File: src/rtl/branch_predictor.sv
// rtl/branch_predictor.sv - BHT/BTB branch predictor with in-flight prediction queue
module branch_predictor #(
  parameter int BHT_ENTRIES = 64,
  parameter int BTB_ENTRIES = 16,
  parameter int PQ_DEPTH    = 8
) (
  input  logic        clock,
  input  logic        reset,
  input  logic        fetch_valid,
  input  logic [31:0] fetch_pc,
  output logic        fetch_ready,
  output logic        pred_taken,
  output logic [31:0] pred_dst,
  input  logic        resolve_valid,
  input  logic [31:0] resolve_src,
  input  logic [31:0] resolve_dst,
  input  logic        resolve_taken,
  output logic        resolve_right
);

  localparam int BHT_IW = $clog2(BHT_ENTRIES);
  localparam int BTB_IW = $clog2(BTB_ENTRIES);
  localparam int TAG_W  = 30 - BTB_IW;
  localparam int PW     = $clog2(PQ_DEPTH);
  localparam logic [PW:0] PTR_ONE = 1;

  logic [1:0]       bht        [BHT_ENTRIES];
  logic             btb_valid  [BTB_ENTRIES];
  logic [TAG_W-1:0] btb_tag    [BTB_ENTRIES];
  logic [31:0]      btb_target [BTB_ENTRIES];

  logic [31:0] q_src   [PQ_DEPTH];
  logic [31:0] q_dst   [PQ_DEPTH];
  logic        q_taken [PQ_DEPTH];
  // One extra pointer bit separates full from empty when the indices match.
  logic [PW:0] head;
  logic [PW:0] tail;

  logic [BHT_IW-1:0] fetch_bht_idx;
  logic [BTB_IW-1:0] fetch_btb_idx;
  logic [BHT_IW-1:0] res_bht_idx;
  logic [BTB_IW-1:0] res_btb_idx;
  logic [PW-1:0]     head_idx;
  logic [PW-1:0]     tail_idx;
  logic              empty;
  logic              full;
  logic              pop;
  logic              flush;
  logic              push;

  assign fetch_bht_idx = fetch_pc[BHT_IW+1:2];
  assign fetch_btb_idx = fetch_pc[BTB_IW+1:2];
  assign res_bht_idx   = resolve_src[BHT_IW+1:2];
  assign res_btb_idx   = resolve_src[BTB_IW+1:2];
  assign head_idx      = head[PW-1:0];
  assign tail_idx      = tail[PW-1:0];

  assign empty = (head == tail);
  assign full  = (head[PW] != tail[PW]) && (head_idx == tail_idx);

  // Fetch-side lookup reads the tables as they stand before this cycle's update.
  always_comb begin
    pred_taken = btb_valid[fetch_btb_idx]
              && (btb_tag[fetch_btb_idx] == fetch_pc[31:BTB_IW+2])
              && bht[fetch_bht_idx][1];
    pred_dst   = pred_taken ? btb_target[fetch_btb_idx] : fetch_pc + 32'd4;
  end

  // Compare the resolving branch against the oldest outstanding prediction.
  always_comb begin
    resolve_right = resolve_valid && !empty
                 && (q_src[head_idx] == resolve_src)
                 && (q_taken[head_idx] == resolve_taken)
                 && (!resolve_taken || (q_dst[head_idx] == resolve_dst));
  end

  // A correct resolve frees the head slot, so a full queue can still take a push that cycle.
  assign fetch_ready = !full;
  assign pop   = resolve_valid && resolve_right;
  assign flush = resolve_valid && !resolve_right;
  assign push  = fetch_valid && !flush && (fetch_ready || pop);

  // Queue pointers: mispredict flushes by collapsing head onto tail.
  always_ff @(posedge clock or posedge reset) begin
    if (reset) begin
      head <= '0;
      tail <= '0;
    end else if (flush) begin
      head <= tail;
    end else begin
      if (pop)  head <= head + PTR_ONE;
      if (push) tail <= tail + PTR_ONE;
    end
  end

  // Queue payload written at the tail slot on every accepted push.
  always_ff @(posedge clock) begin
    if (push) begin
      q_src[tail_idx]   <= fetch_pc;
      q_taken[tail_idx] <= pred_taken;
      q_dst[tail_idx]   <= pred_dst;
    end
  end

  // Train direction counters on every resolve; taken resolves also install the target.
  always_ff @(posedge clock or posedge reset) begin
    if (reset) begin
      for (int i = 0; i < BHT_ENTRIES; i++) bht[i] <= 2'd1;
      for (int i = 0; i < BTB_ENTRIES; i++) begin
        btb_valid[i]  <= 1'b0;
        btb_tag[i]    <= '0;
        btb_target[i] <= '0;
      end
    end else if (resolve_valid) begin
      if (resolve_taken) begin
        if (bht[res_bht_idx] != 2'd3) bht[res_bht_idx] <= bht[res_bht_idx] + 2'd1;
        btb_valid[res_btb_idx]  <= 1'b1;
        btb_tag[res_btb_idx]    <= resolve_src[31:BTB_IW+2];
        btb_target[res_btb_idx] <= resolve_dst;
      end else if (bht[res_bht_idx] != 2'd0) begin
        bht[res_bht_idx] <= bht[res_bht_idx] - 2'd1;
      end
    end
  end

endmodule

File: config.mk
export PLATFORM = ihp-sg13g2
export DESIGN_NAME = branch_predictor
export DESIGN_NICKNAME = d
export VERILOG_FILES = /design/src/rtl/branch_predictor.sv
export SDC_FILE = /design/constraint.sdc
export NUM_CORES = 2
export LEC_CHECK = 0
export ABC_AREA = 1
export BUFFER_PORTS_ARGS = -buffer_cell sg13g2_buf_4
export CAP_MARGIN = 20
export CORE_UTILIZATION = 40
export DETAILED_ROUTE_END_ITERATION = 8
export GPL_TIMING_DRIVEN = 0
export SYNTH_ARGS = -nofsm -noshare
export SYNTH_HDL_FRONTEND = slang
export SYNTH_SLANG_ARGS = --single-unit
File: constraint.sdc
create_clock -name clock -period 24 [get_ports clock]
set_input_delay 1.2 -clock clock [delete_from_list [all_inputs] [get_ports clock]]
set_output_delay 1.2 -clock clock [all_outputs]
set_load 0.01 [all_outputs]
==> metrics.cfg <==
[synthesis]
synth_simple_gate_area_frac = 0.197
ys_types = 35
synth_compound_area_frac = 0.167
yosysMostFrequentCell = nand2_1
syn_avg_cell_area_sq_um = 16.0
synth_top_area_share = 0.560
synthMuxAreaShare = 0.00466
synth_xor_area_frac = 0.00415
ys.flop_type = dfrbpq_1
ys_seq_elements = 1600
synth_warnings = 1
synth.area.top_cells = dfrbpq_1 56%, o21ai_1 9.1%, nand2_1 8.7%
ys_seq_area_frac = 0.560
synth_comb_area_leader = simple AND/OR/NAND/NOR gates
syn_inst = 8739
synth_top_area_cell = dfrbpq_1
syn-cell-area_sq_mm = 0.140
ys_top_cells_by_count = 1681 x nand2_1, 1600 x dfrbpq_1, 1398 x o21ai_1, 672 x a21oi_1, 558 x nand3_1

[floorplanning]
tap_cells = 0
io_pins = 136
coreArea_sq_mm = 0.349
rows = 156
dieArea_sq_mm = 0.393
die_w_microns = 627
die_h_microns = 627
initial_core_util = 0.402

[timing]
worst_pin_slew_ns = 0.699
fmax_mhz = 125
finalClockSkew_ns = 0.0228
setup-violations-final = 0
max_slew_margin = 0.721
fin_crit_sh = 0.334
period_minus_slack_ns = 8.01
finalHoldViolCount = 0
drv_slew = 0
rsz0062_at_grt = no
drv_fanout = 1
finalWorstSetupSlack_ns = 15.99

[clocking]
hold_buffers = 0
clk_root_buffer_cell = buf_16
cts-buffers-inserted = 249
clkTransAtPathRegs_ns = 0.02
h-tree-depth = 5
insertion_delay_ns = 0.46
cts_setup_buffers = 0
tritoncts = done
clkSinkCount = 1600
post_cts_resized = 0
cts.path.max_buffers = 4

[placement]
place_hpwl_microns = 430000
port_buffers = 110
place_ws_ns = 16.12
gp_congestion = 0.577

[grt]
grt_overflow_total = 0
grt_max_degree = 17
antenna_found_initial = 5
grt_usage = 0.170
grt_pass1_vias = 73100
grt_pass1_wl_microns = 716000

[finish]
syn_to_final_growth_pct = 17.0
fin_nets = 10600
post_route_cells_drive_above_1_share = 0.0734

[critical_path]
crit_top_cell = buf_1
cp-start-kind = input port
slowest_delay_ns = 0.60
cp.required_ns = 22.80
critPathKind = in2out
end_kind = output pin
critical_path_arrival_ns = 6.81
cp-startpoint = fetch_pc[2]
r2r_setup_slack_ns = 18.31
r2r_cells = 29
r2r_end = q_dst[4][29]$_DFFE_PP_
cp_slowest_cell = nor3_1
worstPathMaxFanout = 8
regToRegStartpoint = head[1]$_DFFE_PP0P_

[drt]
wl_per_cell_microns = 51.1
drc = 0
drtIter0Drc = 9975
via_count = 79300
routed_wirelength_microns = 539000
drt_first_pass_iters = 5
viasPerCell = 7.51
ant_nets = 0

[run_status]
status = complete, but fails checks
violations = max-fanout violations

[power]
power.density_mw_per_mm2 = 54.1
vdd_drop_max_v = 0.00288
leakagePower_nw = 12500
finalPower_mw = 8.87

[hold_path]
hold_start = btb_valid[3]$_DFFE_PP0P_
hold_class = reg2reg
whs_path_depth = 1
hold_path_end = btb_valid[3]$_DFFE_PP0P_

[run]
maxCapViolations = 0

[how the worst max path moves through the flow]
| stage | to | slack (ns) |
|---|---|---|
| final | pred_dst[13] | 15.99 |
| after global routing | pred_dst[13] | 15.73 |
| after CTS | pred_dst[13] | 16.09 |
| after global placement | btb_target[203]$_DFFE_PP0P_ | -3.75 |
| after floorplan | bht[0]$_DFFE_PP1P_ | 4.52 |
| after detailed placement | pred_dst[13] | 16.12 |
[sequential cells by signal, indices dropped and copies added (netlist names)]
name	cells
q_taken	8
tail	4
btb_target	512
btb_valid	16
head	4
q_dst	256
bht	128
q_src	256
btb_tag	416
[metrics by stage]
step	cell area, sq um	setup TNS, ns	utilization	hold slack [ns]	std cells
3_5_place_dp	152000	0	0.436	0.278	10300
6_report	164000	0	0.470	0.284	10600
5_1_grt	164000	0	0.470	0.295	10600
3_3_place_gp	145000	-2605.72	0.417	0.274	9368
2_1_floorplan	144000	0	-	0.263	9258
4_1_cts	164000	0	0.470	0.286	10600
[layer usage]
metal,vias to the layer above,wire length [microns],GRT usage,share of wire
Metal1,33700,-,-,-
Metal2,38200,212000,0.365,0.39
Metal3,6629,232000,0.268,0.43
Metal4,713,81500,0.0480,0.15
Metal5,-,13900,0.0108,0.026
[worst max-delay path: cells and delay by family]
kind | cells | cell delay, ns
AO/OA/AOI/OAI | 2 | 0.66
buffers and inverters | 20 | 3.43
AND/OR/NAND/NOR | 9 | 1.48
[final cells by class]
class | instances | area [sq um]
Inverter | 347 | 1900
Multi-Input combinational cell | 5984 | 52200
Fill cell | 20300 | 185000
Timing Repair Buffer | 1038 | 8330
Buffer | 807 | 7600
Sequential cell | 1600 | 78400
Tie cell | 520 | 3770
Antenna cell | 3 | 16.3
Clock buffer | 257 | 11700
[report_power, final]
| part | total (mW) | internal (mW) | switching [mW] |
|---|---|---|---|
| Sequential | 4.86 | 4.61 | 0.252 |
| Clock | 2.42 | 1.56 | 0.857 |
| Combinational | 1.59 | 0.571 | 1.01 |
| Total | 8.87 | 6.73 | 2.12 |
[logic make-up after synthesis]
| logic type | Yosys count |
|---|---|
| compound gates | 2453 |
| xor+xnor | 40 |
| buf+inv | 1154 |
| flops | 1600 |
| mux | 36 |
| other cells | 1 |
| simple gates | 3455 |
[cells in the final DEF (no fill, tap or decap), drive strengths merged]
| master | count |
|---|---|
| a21o | 36 |
| a21oi | 673 |
| a221oi | 92 |
| a22oi | 254 |
| and2 | 29 |
| and3 | 7 |
| antennanp | 3 |
| buf | 2102 |
| dfrbpq | 1600 |
| inv | 347 |
| mux2 | 36 |
| nand2 | 1727 |
| nand2b | 494 |
| nand3 | 558 |
| nand3b | 10 |
| nand4 | 20 |
| nor2 | 525 |
| nor2b | 29 |
| nor3 | 41 |
| nor4 | 13 |
| o21ai | 1398 |
| or2 | 1 |
| or3 | 1 |
| tiehi | 520 |
| xnor2 | 35 |
| xor2 | 5 |
Note: power is estimated with default switching activity, not from simulation.
